**src/rtl/drive_pkg.sv**
```systemverilog
// drive_pkg: shared types and helpers for the differential-drive mixer.
//   chan_state_e  : per-channel ramp FSM states (IDLE, RAMP, DWELL)
//   speed_t/cur_t : speed-magnitude and signed-speed aliases at the default width
//   sat_i         : symmetric saturation of a signed value to [-lim, +lim]
//   abs_i         : absolute value
//   step_toward   : move a value toward a target by at most 'step'
package drive_pkg;

   typedef enum logic [1:0] {
      IDLE  = 2'd0,
      RAMP  = 2'd1,
      DWELL = 2'd2
   } chan_state_e;

   localparam int DEF_SPD_W = 10;

   typedef logic        [DEF_SPD_W-1:0] speed_t;
   typedef logic signed [DEF_SPD_W:0]   cur_t;

   function automatic int sat_i(input int v, input int lim);
      if (v > lim)
         return lim;
      else if (v < -lim)
         return -lim;
      else
         return v;
   endfunction

   function automatic int abs_i(input int v);
      return (v < 0) ? -v : v;
   endfunction

   function automatic int step_toward(input int cur, input int tgt, input int step);
      int d;
      d = tgt - cur;
      if (d > step)
         return cur + step;
      else if (d < -step)
         return cur - step;
      else
         return tgt;
   endfunction

endpackage

```
**src/rtl/speed_ramp_ch.sv**
```systemverilog
// speed_ramp_ch: one ramp-limited motor channel with direction-reversal dwell.
//   clock  : system clock
//   reset  : asynchronous active-high reset (cur=0, dir=1, IDLE)
//   tick   : ramp tick strobe; state only advances when high
//   target : signed target speed (SPD_W+1 bits, already saturated)
//   speed  : |cur|, derived from the cur register only
//   dir    : current direction, 1 = forward; only changes while cur = 0
module speed_ramp_ch
   import drive_pkg::*;
#(
   parameter int SPD_W      = 10,
   parameter int ACCEL_STEP = 4,
   parameter int DIR_DWELL  = 8
) (
   input  logic                    clock,
   input  logic                    reset,
   input  logic                    tick,
   input  logic signed [SPD_W:0]   target,
   output logic        [SPD_W-1:0] speed,
   output logic                    dir
);

   localparam int CW = SPD_W + 1;
   localparam int DW = (DIR_DWELL > 1) ? $clog2(DIR_DWELL + 1) : 1;

   chan_state_e             state, state_n;
   logic signed [SPD_W:0]   cur, cur_n;
   logic                    dir_n;
   logic        [DW-1:0]    dwell_cnt, dwell_n;

   int   tv, cv, ev, nv, av;
   logic match;

   always_ff @(posedge clock or posedge reset) begin
      if (reset) begin
         state     <= IDLE;
         cur       <= '0;
         dir       <= 1'b1;
         dwell_cnt <= '0;
      end else begin
         state     <= state_n;
         cur       <= cur_n;
         dir       <= dir_n;
         dwell_cnt <= dwell_n;
      end
   end

   always_comb begin
      state_n = state;
      cur_n   = cur;
      dir_n   = dir;
      dwell_n = dwell_cnt;
      tv      = int'(target);
      cv      = int'(cur);
      ev      = 0;
      nv      = cv;
      // Target agrees with the current direction (zero never agrees).
      match   = dir ? (tv > 0) : (tv < 0);

      if (tick) begin
         case (state)
            IDLE: begin
               cur_n = '0;
               // Step on the same tick we leave IDLE so the first speed change
               // lands within one tick period of a new command.
               if (match) begin
                  nv      = step_toward(0, tv, ACCEL_STEP);
                  cur_n   = CW'(nv);
                  state_n = RAMP;
               end else if (tv != 0) begin
                  dwell_n = '0;
                  state_n = DWELL;
               end
            end
            RAMP: begin
               // An opposing or zero target only pulls cur to zero; the
               // reversal itself goes through IDLE and DWELL.
               ev    = match ? tv : 0;
               nv    = step_toward(cv, ev, ACCEL_STEP);
               cur_n = CW'(nv);
               if (nv == 0)
                  state_n = IDLE;
            end
            DWELL: begin
               cur_n = '0;
               if (tv == 0 || match) begin
                  dwell_n = '0;
                  state_n = IDLE;
               end else if (int'(dwell_cnt) + 1 >= DIR_DWELL) begin
                  dwell_n = '0;
                  dir_n   = ~dir;
                  state_n = RAMP;
               end else begin
                  dwell_n = dwell_cnt + DW'(1);
               end
            end
            default: begin
               cur_n   = '0;
               dwell_n = '0;
               state_n = IDLE;
            end
         endcase
      end
   end

   always_comb begin
      av    = abs_i(int'(cur));
      speed = SPD_W'(av);
   end

endmodule

```
**src/rtl/diff_drive_mixer.sv**
```systemverilog
// diff_drive_mixer: pitch/yaw command latch, per-channel mixer with saturation,
// ramp tick divider, optional command watchdog, and NUM_CH ramp channels.
// Optional feature: define DIFF_DRIVE_MIXER_WATCHDOG_EN to enable the command
// watchdog; without it wd_expired is tied low and the last command holds forever.
//   clock      : system clock
//   reset      : asynchronous active-high reset
//   enable     : 0 forces every target to zero (channels ramp down)
//   cmd_valid  : one-cycle strobe latching cmd_pitch/cmd_yaw
//   cmd_pitch  : signed forward command
//   cmd_yaw    : signed turn command
//   speed      : per-channel |speed|, channel i at [i*SPD_W +: SPD_W]
//   dir        : per-channel direction, 1 = forward
//   moving     : any channel speed nonzero
//   wd_expired : command watchdog timed out
//
// Handshake: cmd_valid is a bare strobe with no ready; every strobe is accepted
// and overwrites the latched command, which drives the targets the next cycle.
module diff_drive_mixer
   import drive_pkg::*;
#(
   parameter int                NUM_CH     = 2,
   parameter int                IN_W       = 9,
   parameter int                SPD_W      = 10,
   parameter int                MAX_SPEED  = 500,
   parameter logic [NUM_CH-1:0] YAW_SIGN   = 2'b10,
   parameter int                ACCEL_STEP = 4,
   parameter int                RAMP_DIV   = 1000,
   parameter int                DIR_DWELL  = 8,
   parameter int                WD_CYCLES  = 50_000_000
) (
   input  logic                      clock,
   input  logic                      reset,
   input  logic                      enable,
   input  logic                      cmd_valid,
   input  logic signed [IN_W-1:0]    cmd_pitch,
   input  logic signed [IN_W-1:0]    cmd_yaw,
   output logic [NUM_CH*SPD_W-1:0]   speed,
   output logic [NUM_CH-1:0]         dir,
   output logic                      moving,
   output logic                      wd_expired
);

   localparam int CW = SPD_W + 1;
   localparam int TW = (RAMP_DIV > 1) ? $clog2(RAMP_DIV) : 1;
   localparam logic [TW-1:0] TICK_LAST = TW'(RAMP_DIV - 1);

   if (NUM_CH < 1 || RAMP_DIV < 1 || WD_CYCLES < 1 || MAX_SPEED >= 2 ** SPD_W) begin : g_bad_params
      $error("diff_drive_mixer: illegal parameter combination");
   end

   logic signed [IN_W-1:0] pitch_q, yaw_q;
   logic        [TW-1:0]   tick_cnt;
   logic                   tick;

   always_ff @(posedge clock or posedge reset) begin
      if (reset) begin
         pitch_q <= '0;
         yaw_q   <= '0;
      end else if (cmd_valid) begin
         pitch_q <= cmd_pitch;
         yaw_q   <= cmd_yaw;
      end
   end

   assign tick = (tick_cnt == TICK_LAST);

   always_ff @(posedge clock or posedge reset) begin
      if (reset)
         tick_cnt <= '0;
      else if (tick)
         tick_cnt <= '0;
      else
         tick_cnt <= tick_cnt + TW'(1);
   end

`ifdef DIFF_DRIVE_MIXER_WATCHDOG_EN
   localparam int WW = (WD_CYCLES > 1) ? $clog2(WD_CYCLES) : 1;
   localparam logic [WW-1:0] WD_LAST = WW'(WD_CYCLES - 1);

   logic [WW-1:0] wd_cnt;

   // The counter freezes once expired; only a new command restarts it.
   always_ff @(posedge clock or posedge reset) begin
      if (reset) begin
         wd_cnt     <= '0;
         wd_expired <= 1'b0;
      end else if (cmd_valid) begin
         wd_cnt     <= '0;
         wd_expired <= 1'b0;
      end else if (!wd_expired) begin
         if (wd_cnt == WD_LAST)
            wd_expired <= 1'b1;
         else
            wd_cnt <= wd_cnt + WW'(1);
      end
   end
`else
   assign wd_expired = 1'b0;
`endif

   for (genvar i = 0; i < NUM_CH; i++) begin : g_ch
      logic signed [SPD_W:0] tgt;
      int                    mix;

      // The IN_W+1-bit sum is exact in int; saturation clamps before the
      // narrowing cast, so no wrap is possible.
      always_comb begin
         mix = YAW_SIGN[i] ? (int'(pitch_q) - int'(yaw_q))
                           : (int'(pitch_q) + int'(yaw_q));
         tgt = CW'(sat_i(mix, MAX_SPEED));
         if (!enable || wd_expired)
            tgt = '0;
      end

      speed_ramp_ch #(
         .SPD_W      (SPD_W),
         .ACCEL_STEP (ACCEL_STEP),
         .DIR_DWELL  (DIR_DWELL)
      ) u_ch (
         .clock  (clock),
         .reset  (reset),
         .tick   (tick),
         .target (tgt),
         .speed  (speed[i*SPD_W +: SPD_W]),
         .dir    (dir[i])
      );
   end

   assign moving = |speed;

endmodule
```
**config.mk**
```make
export PLATFORM = asap7
export DESIGN_NAME = diff_drive_mixer
export DESIGN_NICKNAME = d
export VERILOG_FILES = /design/src/rtl/drive_pkg.sv /design/src/rtl/speed_ramp_ch.sv /design/src/rtl/diff_drive_mixer.sv
export SDC_FILE = /design/constraint.sdc
export NUM_CORES = 1
export LEC_CHECK = 0
export BUFFER_PORTS_ARGS = -buffer_cell BUFx2_ASAP7_75t_R
export CAP_MARGIN = 15
export CORE_MARGIN = 2
export CORE_UTILIZATION = 63
export CORNER = TC
export DETAILED_ROUTE_END_ITERATION = 12
export PLACE_DENSITY_LB_ADDON = 0.12
export SYNTH_ARGS = -nofsm -noshare
export SYNTH_HDL_FRONTEND = slang
export SYNTH_SLANG_ARGS = --single-unit
```
**constraint.sdc**
```tcl
# times in ps, capacitances in fF
create_clock -name clock -period 1395 [get_ports clock]
set_input_delay 139.5 -clock clock [delete_from_list [all_inputs] [get_ports clock]]
set_output_delay 139.5 -clock clock [all_outputs]
set_load 2 [all_outputs]
```
## Word-level counts from Yosys, hierarchy flattened

Index checks and enable logic that the tools add are counted.

- Magnitude comparators: 20
- Equal/unequal tests: 15
- Add/subtract/negate cells: 15
- $mul: 0
- Multiplexer cells: 51
- Div/mod/pow operators: 0
- Bitwise operators: 6
- Reductions and logical operators: 17
- Shift operators: 0

Operators by type and width:

| cell | count |
|---|---|
| 2-to-1 mux 32 bit | 10 |
| 2-to-1 mux 11 bit | 12 |
| zero test 32 bit | 4 |
| >= comparator 32 x 5 -> 1 bit (second input constant) | 2 |
| > comparator 32 x 4 -> 1 bit (second input constant) | 2 |
| < comparator 32 x 3 -> 1 bit (second input constant) | 2 |
| nonzero test 32 bit | 2 |
| subtractor 32 x 11 -> 32 bit | 2 |
| < comparator 11 x 1 -> 1 bit (second input constant) | 4 |
| one-hot mux 11 bit (2 select lines) | 2 |
| 2-to-1 mux 4 bit | 8 |
| 2-to-1 mux 10 bit | 3 |
| adder 11 x 4 -> 12 bit (second input constant) | 2 |
| one-hot mux 4 bit (3 select lines) | 2 |
| AND reduction 4 bit | 6 |
| subtractor 11 x 4 -> 12 bit (second input constant) | 2 |
| > comparator 11 x 1 -> 1 bit (second input constant) | 2 |
| > comparator 11 x 4 -> 1 bit (second input constant) | 2 |
| < comparator 11 x 3 -> 1 bit (second input constant) | 2 |
| > comparator 10 bit (second input constant) | 2 |
| < comparator 10 bit (second input constant) | 2 |
| 2-to-1 mux 2 bit | 10 |
| negation 10 bit | 2 |
| OR reduction 20 bit | 1 |
| other kinds (16) | 36 |

- Bits in registers: 64
- ROM bits: 0
- Bits in latches: 0
- Memories kept: 0
- Bits of input ports: 22
- Output and inout bits: 24
- Memory bits (writable): 0
- Logic and storage cells: 135

## Longest topological paths before layout

Gate-level depths: netlist (run 1).

- Depth after elaboration: 17
- Mapped depth: 37
- Gate-level depth less buffers: 34

## By module

From an unflattened synthesis (run 1), not the netlist that was laid out.

- Cell total of the unflattened synthesis: 1005
- Area total of the unflattened synthesis: 122.239 µm²

By module, submodules not included:

| module | sequential area each (µm²) | cells an instance | instances | area an instance (µm²) |
|---|---|---|---|---|
| speed_ramp_ch (g_ch[0].u_ch) | 6.444 | 408 | 1 | 47.181 |
| speed_ramp_ch (g_ch[1].u_ch) | 6.444 | 358 | 1 | 41.757 |
| diff_drive_mixer | 10.614 | 239 | 1 | 33.301 |

## Worst setup path after synthesis (run 1)

No wires, ideal clock.

- Path type: register to register
- Start: register pitch_q[0]
- End: register g_ch[1].u_ch.state[0]
- Cell stages (with the launch flop): 35
- Period minus slack after synthesis: 1147.5 ps
- Path buffers: 2
- Setup slack: 247.5 ps
- Data required time: 1386.5 ps
- Data arrival time: 1139.0 ps
- Library setup time: 8.5 ps
- Cells stage by stage: DFFASRHQNx1 -> BUFx2 -> INVx1 -> OR2x2 -> FAx1 -> INVx1 -> OAI21x1 -> AO221x1 -> AOI21x1 -> INVx1 -> MAJx2 -> MAJx2 -> FAx1 -> OR3x1 -> AO21x1 -> OR4x1 -> AOI211x1 -> XNOR2x2 -> AO32x1 -> BUFx2 -> AO21x1 -> AO21x1 -> AO32x1 -> OA21x2 -> INVx1 -> FAx1 -> NAND2x1 -> OR3x1 -> AO211x2 -> OR5x1 -> NAND2x1 -> AOI221x1 -> AO211x2 -> OR5x1 -> AO21x1

- Cells in the longest elaborated chain, start to end: 17
- Elaborated cells on any way between the ends: 28
- Classes of those cells: add/sub: 2; order compare: 6; eq/ne: 3; mux: 12; reduce/logical: 5

RTL lines:

| item | RTL line | RTL |
|---|---|---|
| start: declaration | diff_drive_mixer.sv:51 | `logic signed [IN_W-1:0] pitch_q, yaw_q;` |
| start signal: assignment | diff_drive_mixer.sv:60 | `pitch_q <= cmd_pitch;` |
| subtractor 9 x 9 -> 10 bit * | diff_drive_mixer.sv:108 | `mix = YAW_SIGN[i] ? (int'(pitch_q) - int'(yaw_q))` |
| < comparator 10 bit | drive_pkg.sv:23 | `else if (v < -lim)` |
| 2-to-1 mux 11 bit | drive_pkg.sv:23 |  |
| 2-to-1 mux 11 bit * | drive_pkg.sv:21 | `if (v > lim)` |
| 2-to-1 mux 11 bit * | diff_drive_mixer.sv:111 | `if (!enable \|\| wd_expired)` |
| < comparator 11 x 1 -> 1 bit or > comparator 11 x 1 -> 1 bit (tied branches) | speed_ramp_ch.sv:58 | `match = dir ? (tv > 0) : (tv < 0);` |
| 2-to-1 mux 1 bit | speed_ramp_ch.sv:58 |  |
| 2-to-1 mux 32 bit | speed_ramp_ch.sv:78 | `ev = match ? tv : 0;` |
| subtractor 32 x 11 -> 32 bit | drive_pkg.sv:35 | `d = tgt - cur;` |
| < comparator 32 x 3 -> 1 bit | drive_pkg.sv:38 | `else if (d < -step)` |
| 2-to-1 mux 32 bit | drive_pkg.sv:38 |  |
| 2-to-1 mux 32 bit | drive_pkg.sv:36 | `if (d > step)` |
| 2-to-1 mux 32 bit | speed_ramp_ch.sv:61 | `case (state)` |
| 2-to-1 mux 32 bit | speed_ramp_ch.sv:60 | `if (tick) begin` |
| zero test 32 bit | speed_ramp_ch.sv:81 | `if (nv == 0)` |
| != test 2 x 1 -> 1 bit (no source line) | - |  |
| AND reduction 4 bit (no source line) | - |  |
| end signal: assignment | speed_ramp_ch.sv:41 | `state <= state_n;` |
| end: declaration | speed_ramp_ch.sv:26 | `chan_state_e state, state_n;` |

Every way passes the cells marked *; elsewhere a longest branch is shown, timed or not. The select of a mux whose other input is x is not followed.
A chain may end at the register's enable or synchronous reset.

## Worst setup path after layout (run 1)

- Start: register yaw_q[1]
- End: register g_ch[0].u_ch.state[0]

- Cells in the longest elaborated chain, start to end: 17
- Elaborated cells on any way between the ends: 28
- Classes of those cells: add/sub: 2; order compare: 6; eq/ne: 3; mux: 12; reduce/logical: 5

RTL lines:

| item | RTL line | RTL |
|---|---|---|
| start: declaration | diff_drive_mixer.sv:51 |  |
| start signal: assignment | diff_drive_mixer.sv:61 | `yaw_q <= cmd_yaw;` |
| adder 9 x 9 -> 10 bit * | - |  |
| < comparator 10 bit | drive_pkg.sv:23 |  |
| 2-to-1 mux 11 bit | drive_pkg.sv:23 |  |
| 2-to-1 mux 11 bit * | drive_pkg.sv:21 |  |
| 2-to-1 mux 11 bit * | diff_drive_mixer.sv:111 |  |
| < comparator 11 x 1 -> 1 bit or > comparator 11 x 1 -> 1 bit (tied branches) | speed_ramp_ch.sv:58 |  |
| 2-to-1 mux 1 bit | speed_ramp_ch.sv:58 |  |
| 2-to-1 mux 32 bit | speed_ramp_ch.sv:78 |  |
| subtractor 32 x 11 -> 32 bit | drive_pkg.sv:35 |  |
| < comparator 32 x 3 -> 1 bit | drive_pkg.sv:38 |  |
| 2-to-1 mux 32 bit | drive_pkg.sv:38 |  |
| 2-to-1 mux 32 bit | drive_pkg.sv:36 |  |
| 2-to-1 mux 32 bit | speed_ramp_ch.sv:61 |  |
| 2-to-1 mux 32 bit | speed_ramp_ch.sv:60 |  |
| zero test 32 bit | speed_ramp_ch.sv:81 |  |
| != test 2 x 1 -> 1 bit (no source line) | - |  |
| AND reduction 4 bit (no source line) | - |  |
| end signal: assignment | speed_ramp_ch.sv:41 |  |
| end: declaration | speed_ramp_ch.sv:26 |  |

Marks and branches as above.

==> results of run 1 <==
## worst max-delay path: cells and delay by family (launching register included)
kind / cells / cell delay (ps)
AO/OA/AOI/OAI: 14 / 426
flip-flops: 1 / 87
AND/OR/NAND/NOR: 6 / 292
adder cells (fa/ha/maj): 7 / 373
buffers and inverters: 3 / 73
## flip-flops by register name, indices dropped and copies added (netlist names)
register / cells
yaw_q: 9
g_ch.u_ch.dir: 2
g_ch.u_ch.state: 4
g_ch.u_ch.cur: 22
g_ch.u_ch.dwell_cnt: 6
pitch_q: 9
tick_cnt: 10
## where the power goes
part / switching [uW] / internal [uW] / leakage (uW)
Sequential: 3.97 / 37.6 / 0.0103
Combinational: 88.5 / 75.6 / 0.0923
Clock: 22.9 / 16.8 / 0.00202
Total: 115 / 130 / 0.105
## metal layers
| layer | vias up | part of all wire | wire [um] |
|---|---|---|---|
| M1 | 3667 | - | - |
| M2 | 5409 | 0.37 | 981 |
| M3 | 685 | 0.49 | 1320 |
| M4 | 49 | 0.12 | 327 |
| M5 | 0 | 0.018 | 49 |
| M6 | 0 | 0 | 0 |
| M7 | - | 0 | 0 |
## worst min-delay path by stage
stage,startpoint,endpoint,cells past startpoint
floorplan,tick_cnt[0]$_DFF_PP0_,tick_cnt[0]$_DFF_PP0_,0
global route,tick_cnt[0]$_DFF_PP0_,tick_cnt[0]$_DFF_PP0_,0
global placement,tick_cnt[0]$_DFF_PP0_,tick_cnt[0]$_DFF_PP0_,0
detailed placement,tick_cnt[0]$_DFF_PP0_,tick_cnt[0]$_DFF_PP0_,0
CTS,tick_cnt[0]$_DFF_PP0_,tick_cnt[0]$_DFF_PP0_,0
finish,tick_cnt[0]$_DFF_PP0_,tick_cnt[0]$_DFF_PP0_,0
## metrics by stage
step                instances  utilization
floorplan                1065            -
global placement         1139        0.663
detailed placement       1139        0.663
CTS                      1155        0.672
global route             1155        0.672
finish                   1155        0.672
## final cells by class
cell class                      count  area (sq um)  area share
Tap cell                          102          2.97      0.0231
Clock inverter                      6         0.539     0.00419
Multi-Input combinational cell    786          91.0       0.706
Inverter                           78          3.43      0.0266
Timing Repair Buffer               48          3.56      0.0276
Sequential cell                    62          23.5       0.182
Tie cell                           63          2.76      0.0214
Clock buffer                       10          1.12     0.00871
## layout by cell type, fill, tap and decap left out, types with 16 or more instances in the layout
cell,n
NOR2x1,37
NAND2x1,67
OA21x2,80
OR3x1,44
TIEHIx1,62
AND2x2,53
XNOR2x2,68
INVx1,77
OA211x2,30
OAI21x1,20
AO32x1,19
AND4x1,22
AO221x1,22
MAJx2,17
DFFASRHQNx1,62
OR2x2,16
OR4x1,23
AND3x1,49
BUFx2,44
AO21x1,76
## kinds of logic (layout without fill, tap and decap cells)
kind of cell,Yosys count,in the layout,synth area share
adder cells (fa/ha/maj),23,23,0.0278
AO/OA/AOI/OAI,336,336,0.338
flip-flops,62,62,0.189
AND/OR/NAND/NOR,343,343,0.259
buffers and inverters,154,142,0.0764
XOR/XNOR,84,84,0.109
other,2,63,0.000705
==> flow_summary_export.csv, run 1 <==
group,metric,value,unit
cts,cts_sinks,62,
power_and_ir_drop,ir_drop,0.653,mV
routing,firstDrtPassIters,6,
critical_path,crit_path_max_fanout,17,
cts,root_buffer,"BUFx4",
yosys,synthTopCellsByArea,"DFFASRHQNx1, XNOR2x2, OA21x2",
placement,dpl_cell_area,127,sq um
critical_path,critPathMaxStageDelay,103,ps
cts,cts_tree,"built",
yosys,synth_most_common_cell,"OA21x2",
yosys,synth_area,124,sq um
sta,hold_viol,0,
finish,drive_gt1_frac,0.364,
routing,routedWlPerCell,2.32,um
yosys,synth-seq-area-share,0.189,
sta,slew_headroom,0.365,
sta,hold-worst-slack,59.0,ps
global_routing,grt-ovfl-total,0,
critical_path,critical_path_required,1454,ps
floorplan,ios,46,
finish,final_area,129,sq um
yosys,ys_ff_latch,62,
finish,fillers,1127,
yosys,yosys_most_used_dff,"DFFASRHQNx1",
critical_path,rrSetupSlack,129,ps
cts,htreeDepth,3,
critical_path,cp.arrival,1325,ps
yosys,synth_cell_types,45,
floorplan,dieHeight,18.0,um
global_routing,m4_usage,0.0219,
sta,finalSetupViolCount,0,
global_routing,grt_pass1_vias,8433,
sta,grt_setup_unrepaired,"false",
routing,ant_nets,0,
cts,post_cts_resized,0,
sta,fmax,790,MHz
critical_path,setup.worst_path.start_class,"flip-flop",
cts,clockBufferDepth,2,
cts,clkTransAtPathRegs,25,ps
sta,finalCriticalPeriod,1266,ps
critical_path,critPathLaunch,"yaw_q[1]$_DFFE_PP0P_",
sta,post-route-period-util,0.908,
yosys,syn-mean-instance-area,0.124,sq um
cts,clock_latency,66,ps
cts,cts_setup_buffers,0,
yosys,async_flop_share,1.00,
yosys,yosys.area.top_type,"DFFASRHQNx1",
global_routing,gr-usage-m3,0.196,
critical_path,reg2regPathDepth,30,
placement,hpwl,2090,um
critical_path,slowest_stage,"FAx1",
sta,tns,0,ps
global_routing,track_usage,0.0970,
sta,setup_ws,129,ps
sta,tightest_slew,203,ps
sta,skew,5.75,ps
placement,preCtsSetupSlack,145,ps
floorplan,initial_core_util,0.647,
floorplan,rows,51,
placement,portBuffers,44,
global_routing,grt_max_degree,63,
floorplan,core,192,sq um
global_routing,busiest_layer,"M2",
outcome,status,"completed",
power_and_ir_drop,finalPower,245,uW
flow_run,maxCapViolations,0,
critical_path,reg2reg_to,"g_ch[0].u_ch.state[0]$_DFFE_PP0P_",
sta,maxSlewViolCount,0,
yosys,synth_commonest_cells,"OA21x2, INVx1, AO21x1, XNOR2x2, NAND2x1",
floorplan,die_area,325,sq um
floorplan,dieWidth,18.0,um
critical_path,crit_path_end,"g_ch[0].u_ch.state[0]$_DFFE_PP0P_",
yosys,yosysWarnings,1,
routing,routed_wl,2680,um
routing,drt_drc_violations_left,0,
hold_path,hold_path.class,"reg -> reg",
finish,syn_to_final_growth,3.88,%
yosys,synthCells,1004,
global_routing,grt_pass1_wl,4230,um
finish,fin_nets,1076,
placement,gp_congestion,0.604,
routing,drt_iter0_markers,225,
power_and_ir_drop,leakage,0.105,uW
global_routing,use_m2,0.234,
power_and_ir_drop,powerDensity,1900,mW/mm^2
critical_path,path_class,"reg -> reg",
cts,cts_buffers,9,
routing,avgViaCountPerCell,8.49,
finish,antennaDiodeCount,0,
critical_path,timing.rr.start,"yaw_q[1]$_DFFE_PP0P_",
cts,ctsHoldBuffers,0,
yosys,yosysTopAreaCellShare,0.189,
routing,vias,9810,
critical_path,cp-end-kind,"flip-flop",
No activity file was read; power rests on OpenSTA's default activity.
==> run 2: changes to the inputs <==
Settings changed: CORE_MARGIN 2 to unset.
==> run 2 against run 1 <==
  * Cell count is the same
  * Hold slack worse by 0.62 ps
  * Critical path depth did not move
  * Critical endpoint unchanged
  * Largest power group unchanged
==> flow_summary_export.csv, run 2 (synthesis results as in run 1) <==
group,metric,value,unit
outcome,status,"completed",
power_and_ir_drop,p_switching,115,uW
critical_path,path_class,"reg -> reg",
sta,maxSlewViolCount,0,
sta,skew,4.92,ps
cts,cts_buffers,9,
floorplan,dieHeight,16.0,um
cts,root_buffer,"BUFx4",
critical_path,path_depth,30,
floorplan,ios,46,
flow_run,maxCapViolations,0,
critical_path,slowest_stage,"FAx1",
power_and_ir_drop,p_comb_frac,0.670,
power_and_ir_drop,p_seq_frac,0.169,
finish,top_register,"g_ch.u_ch.cur",
routing,wl_m2,981,um
floorplan,die_area,257,sq um
routing,ant_nets,0,
power_and_ir_drop,ir_drop,0.666,mV
cts,post_cts_resized,0,
critical_path,crit_path_max_fanout,17,
global_routing,track_usage,0.122,
routing,avgViaCountPerCell,8.45,
hold_path,hold_depth,0,
cts,clkTransAtPathRegs,24,ps
floorplan,dieWidth,16.0,um
cts,htreeDepth,3,
routing,drt_drc_violations_left,0,
critical_path,crit_family,"compound AO/OA/AOI/OAI gates",
sta,post-route-period-util,0.912,
power_and_ir_drop,pwr-share-clk,0.161,
routing,firstDrtPassIters,4,
sta,setup_ws,123,ps
critical_path,critical_path_required,1455,ps
critical_path,critPathMaxStageDelay,106,ps
finish,fin_nets,1076,
routing,drt_iter0_markers,306,
finish,final_cell_mix,"OA21x2, INVx1, AO21x1",
finish,drive_gt1_frac,0.364,
global_routing,grt_max_degree,63,
hold_path,hold_path.class,"reg -> reg",
sta,finalCriticalPeriod,1272,ps
sta,tns,0,ps
power_and_ir_drop,internal_power,130,uW
sta,grt_setup_unrepaired,"false",
placement,preCtsSetupSlack,144,ps
finish,largest_reg_flops,22,
finish,final_common_cell,"OA21x2",
routing,routedWlPerCell,2.28,um
floorplan,initial_core_util,0.644,
floorplan,core,193,sq um
critical_path,path_buf_inv,3,
global_routing,grt_pass1_wl,4190,um
sta,hold_viol,0,
finish,antennaDiodeCount,0,
cts,cts_tree,"built",
power_and_ir_drop,leakage,0.105,uW
critical_path,cp.arrival,1332,ps
placement,hpwl,2050,um
cts,clockBufferDepth,2,
sta,tightest_slew,201,ps
power_and_ir_drop,p_sw_frac,0.469,
cts,ctsHoldBuffers,0,
cts,clock_latency,66,ps
floorplan,rows,51,
sta,fmax,786,MHz
sta,finalSetupViolCount,0,
cts,cts_sinks,62,
critical_path,setup.worst_path.start_class,"flip-flop",
critical_path,cp-end-kind,"flip-flop",
power_and_ir_drop,powerDensity,1900,mW/mm^2
placement,gp_congestion,0.624,
placement,portBuffers,44,
finish,syn_to_final_growth,3.88,%
critical_path,reg2regPathDepth,30,
cts,cts_setup_buffers,0,
sta,slew_headroom,0.372,
global_routing,grt_pass1_vias,8504,
routing,route.m3.wl,1310,um
global_routing,grt-ovfl-total,0,
routing,vias,9754,
routing,routed_wl,2640,um
finish,top_regs,"g_ch.u_ch.cur (22), tick_cnt (10)",
routing,wl_m4,297,um
==> run 2: final timing paths <==
check	from	to	slack (ps)
setup / recovery	yaw_q[1]$_DFFE_PP0P_	g_ch[0].u_ch.state[0]$_DFFE_PP0P_	123
hold / removal	tick_cnt[0]$_DFF_PP0_	tick_cnt[0]$_DFF_PP0_	58
setup reg to reg	yaw_q[1]$_DFFE_PP0P_	g_ch[0].u_ch.state[0]$_DFFE_PP0P_	123
hold reg to reg	tick_cnt[0]$_DFF_PP0_	tick_cnt[0]$_DFF_PP0_	58
max in group asynchronous	reset	g_ch[1].u_ch.dir$_DFFE_PP1P_	1173
min in group asynchronous	reset	yaw_q[1]$_DFFE_PP0P_	125
==> run 2: worst register-to-register path, delay by kind of cell (launching register included) <==
kind                     cells  stage delay [ps]
AO/OA/AOI/OAI               14              433
adder cells (fa/ha/maj)      7              376
buffers and inverters        3               74
flip-flops                   1               87
AND/OR/NAND/NOR              6              298
==> run 2: through the flow <==
stage	hold slack [ps]	cell area [sq um]	util	total power, uW	cells
final	58.4	129	0.669	245	1155
after global routing	59.9	129	0.669	254	1155
after CTS	58.3	129	0.669	244	1155
after detailed placement	56.2	127	0.661	205	1139
after global placement	56.1	127	0.661	204	1139
after floorplan	53.4	127	-	196	1065
==> run 2: area by class of cell <==
type / count / area (sq um)
well taps: 102 / 2.97
flip-flops and latches: 62 / 23.5
multi-input cells: 786 / 91.0
inverters: 78 / 3.43
fillers: 1118 / 63.7
tie cells: 63 / 2.76
repair buffers: 48 / 3.56
clock buffers: 10 / 1.12
clock inverters: 6 / 0.539
==> run 2: power by group through the flow <==
stage	Sequential [uW]	Clock, uW	Combinational [uW]
2_1_floorplan	39.8	0	156
3_3_place_gp	42.6	0	162
3_5_place_dp	42.6	0	162
4_1_cts	41.5	40.0	162
5_1_grt	41.7	41.6	170
6_report	41.5	39.4	164
==> run 2: metal layers <==
metal,track usage,share of wire,vias up
M1,-,-,3666
M2,0.297,0.37,5324
M3,0.247,0.50,708
M4,0.0248,0.11,54
M5,0.0223,0.017,2
M6,0,0,0
M7,0,0,-
==> run 3: changes to the inputs <==
Settings changed: GPL_TIMING_DRIVEN set to 1, PLACE_DENSITY_LB_ADDON 0.12 to 0.2.
==> run 3 against run 2 <==
  * First-iteration DRC count rose by 26%
  * Power rose by 0.16%
  * Clock power barely moved
  * Cell area did not move
  * Non-clock buffer count did not move
  * Critical path depth did not move
==> flow_summary_export.csv, run 3 (synthesis results as in run 1) <==
group,metric,value,unit
outcome,status,"completed",
placement,portBuffers,44,
finish,top_regs,"g_ch.u_ch.cur (22), tick_cnt (10)",
sta,finalCriticalPeriod,1274,ps
sta,maxSlewViolCount,0,
cts,cts_setup_buffers,0,
power_and_ir_drop,leakage,0.105,uW
floorplan,initial_core_util,0.644,
global_routing,track_usage,0.120,
sta,tightest_slew,215,ps
hold_path,hold_end,"tick_cnt[0]$_DFF_PP0_",
floorplan,core,193,sq um
critical_path,setup.worst_path.start_class,"flip-flop",
critical_path,timing.rr.start,"yaw_q[1]$_DFFE_PP0P_",
cts,htreeDepth,3,
floorplan,rows,51,
critical_path,cp.arrival,1336,ps
routing,vias,9774,
critical_path,critPathMaxStageDelay,108,ps
hold_path,worstHoldStart,"tick_cnt[0]$_DFF_PP0_",
global_routing,grt_max_degree,63,
critical_path,cp-end-kind,"flip-flop",
critical_path,crit_path_max_fanout,17,
placement,gp_congestion,0.622,
flow_run,maxCapViolations,0,
cts,cts_tree,"built",
cts,cts_buffers,9,
finish,final_common_cell,"OA21x2",
global_routing,grt_pass1_vias,8475,
cts,clkTransAtPathRegs,24,ps
sta,fmax,785,MHz
routing,routedWlPerCell,2.25,um
finish,drive_gt1_frac,0.364,
sta,post-route-period-util,0.914,
power_and_ir_drop,powerDensity,1900,mW/mm^2
global_routing,grt_pass1_wl,4150,um
finish,top_register,"g_ch.u_ch.cur",
hold_path,hold_path.class,"reg -> reg",
routing,avgViaCountPerCell,8.46,
routing,drt_iter0_markers,387,
sta,skew,5.28,ps
routing,drt_drc_violations_left,0,
cts,cts_sinks,62,
finish,fin_nets,1076,
sta,tns,0,ps
cts,root_buffer,"BUFx4",
finish,final_cell_mix,"OA21x2, INVx1, AO21x1",
sta,grt_setup_unrepaired,"false",
critical_path,slowest_stage,"FAx1",
finish,syn_to_final_growth,3.88,%
cts,clockBufferDepth,2,
sta,hold_viol,0,
critical_path,rrSetupSlack,121,ps
critical_path,reg2regPathDepth,30,
finish,layout.cells.non_filler,1155,
floorplan,dieWidth,16.0,um
critical_path,reg2reg_to,"g_ch[0].u_ch.state[0]$_DFFE_PP0P_",
global_routing,grt-ovfl-total,0,
power_and_ir_drop,ir_drop,0.591,mV
placement,dp.cells,1139,
sta,finalSetupViolCount,0,
cts,ctsHoldBuffers,0,
cts,clock_latency,66,ps
finish,antennaDiodeCount,0,
placement,hpwl,2020,um
finish,largest_reg_flops,22,
floorplan,die_area,257,sq um
routing,firstDrtPassIters,4,
routing,routed_wl,2600,um
floorplan,ios,46,
critical_path,critical_path_required,1457,ps
sta,slew_headroom,0.328,
routing,ant_nets,0,
critical_path,path_class,"reg -> reg",
hold_path,hold_depth,0,
floorplan,dieHeight,16.0,um
cts,post_cts_resized,0,
run 3: critical path: cells and delay by family, from the launching register on:
family,cells,cell delay (ps)
AOI/OAI and AO/OA,14,426
adders and majority gates,7,380
buffers and inverters,3,74
DFF,1,88
and+or+nand+nor,6,294
run 3: stage by stage:
stage	area [sq um]	utilization	hold WS (ps)	setup slack (ps)	total power (uW)
2_1_floorplan	127	-	53.4	247	196
3_3_place_gp	127	0.661	55.3	145	204
3_5_place_dp	127	0.661	55.7	139	205
4_1_cts	129	0.669	57.8	135	244
5_1_grt	129	0.669	58.9	80.0	254
6_report	129	0.669	58.1	121	246
run 3: worst max path at each step:
stage | from | end | slack (ps) | cells past startpoint
2_1_floorplan | pitch_q[0]$_DFFE_PP0P_ | g_ch[1].u_ch.state[0]$_DFFE_PP0P_ | 247 | 34
3_3_place_gp | yaw_q[1]$_DFFE_PP0P_ | g_ch[0].u_ch.state[0]$_DFFE_PP0P_ | 145 | 30
3_5_place_dp | yaw_q[1]$_DFFE_PP0P_ | g_ch[0].u_ch.state[0]$_DFFE_PP0P_ | 139 | 30
4_1_cts | yaw_q[1]$_DFFE_PP0P_ | g_ch[0].u_ch.state[0]$_DFFE_PP0P_ | 135 | 30
5_1_grt | yaw_q[1]$_DFFE_PP0P_ | g_ch[0].u_ch.state[0]$_DFFE_PP0P_ | 80 | 30
6_report | yaw_q[1]$_DFFE_PP0P_ | g_ch[0].u_ch.state[0]$_DFFE_PP0P_ | 121 | 30
run 3: routing by layer:
metal  vias up  wire length, um  global-route usage
M7           -                0                   0
M6           0                0                   0
M5           0               29              0.0174
M4          46              305              0.0313
M3         704             1280               0.243
M2        5359              984               0.290
M1        3665                -                   -
run 3: layout make-up:
class                   count  area (sq um)
clock buffers              10          1.12
clock inverters             6         0.539
fillers                  1035          63.7
inverters                  78          3.43
multi-input cells         786          91.0
flip-flops and latches     62          23.5
well taps                 102          2.97
tie cells                  63          2.76
repair buffers             48          3.56
run 3: power breakdown:
part	switching, uW	internal [uW]	total [uW]
clock network	22.8	16.8	39.6
logic	88.7	75.6	164
registers	3.97	37.6	41.6
total	115	130	246
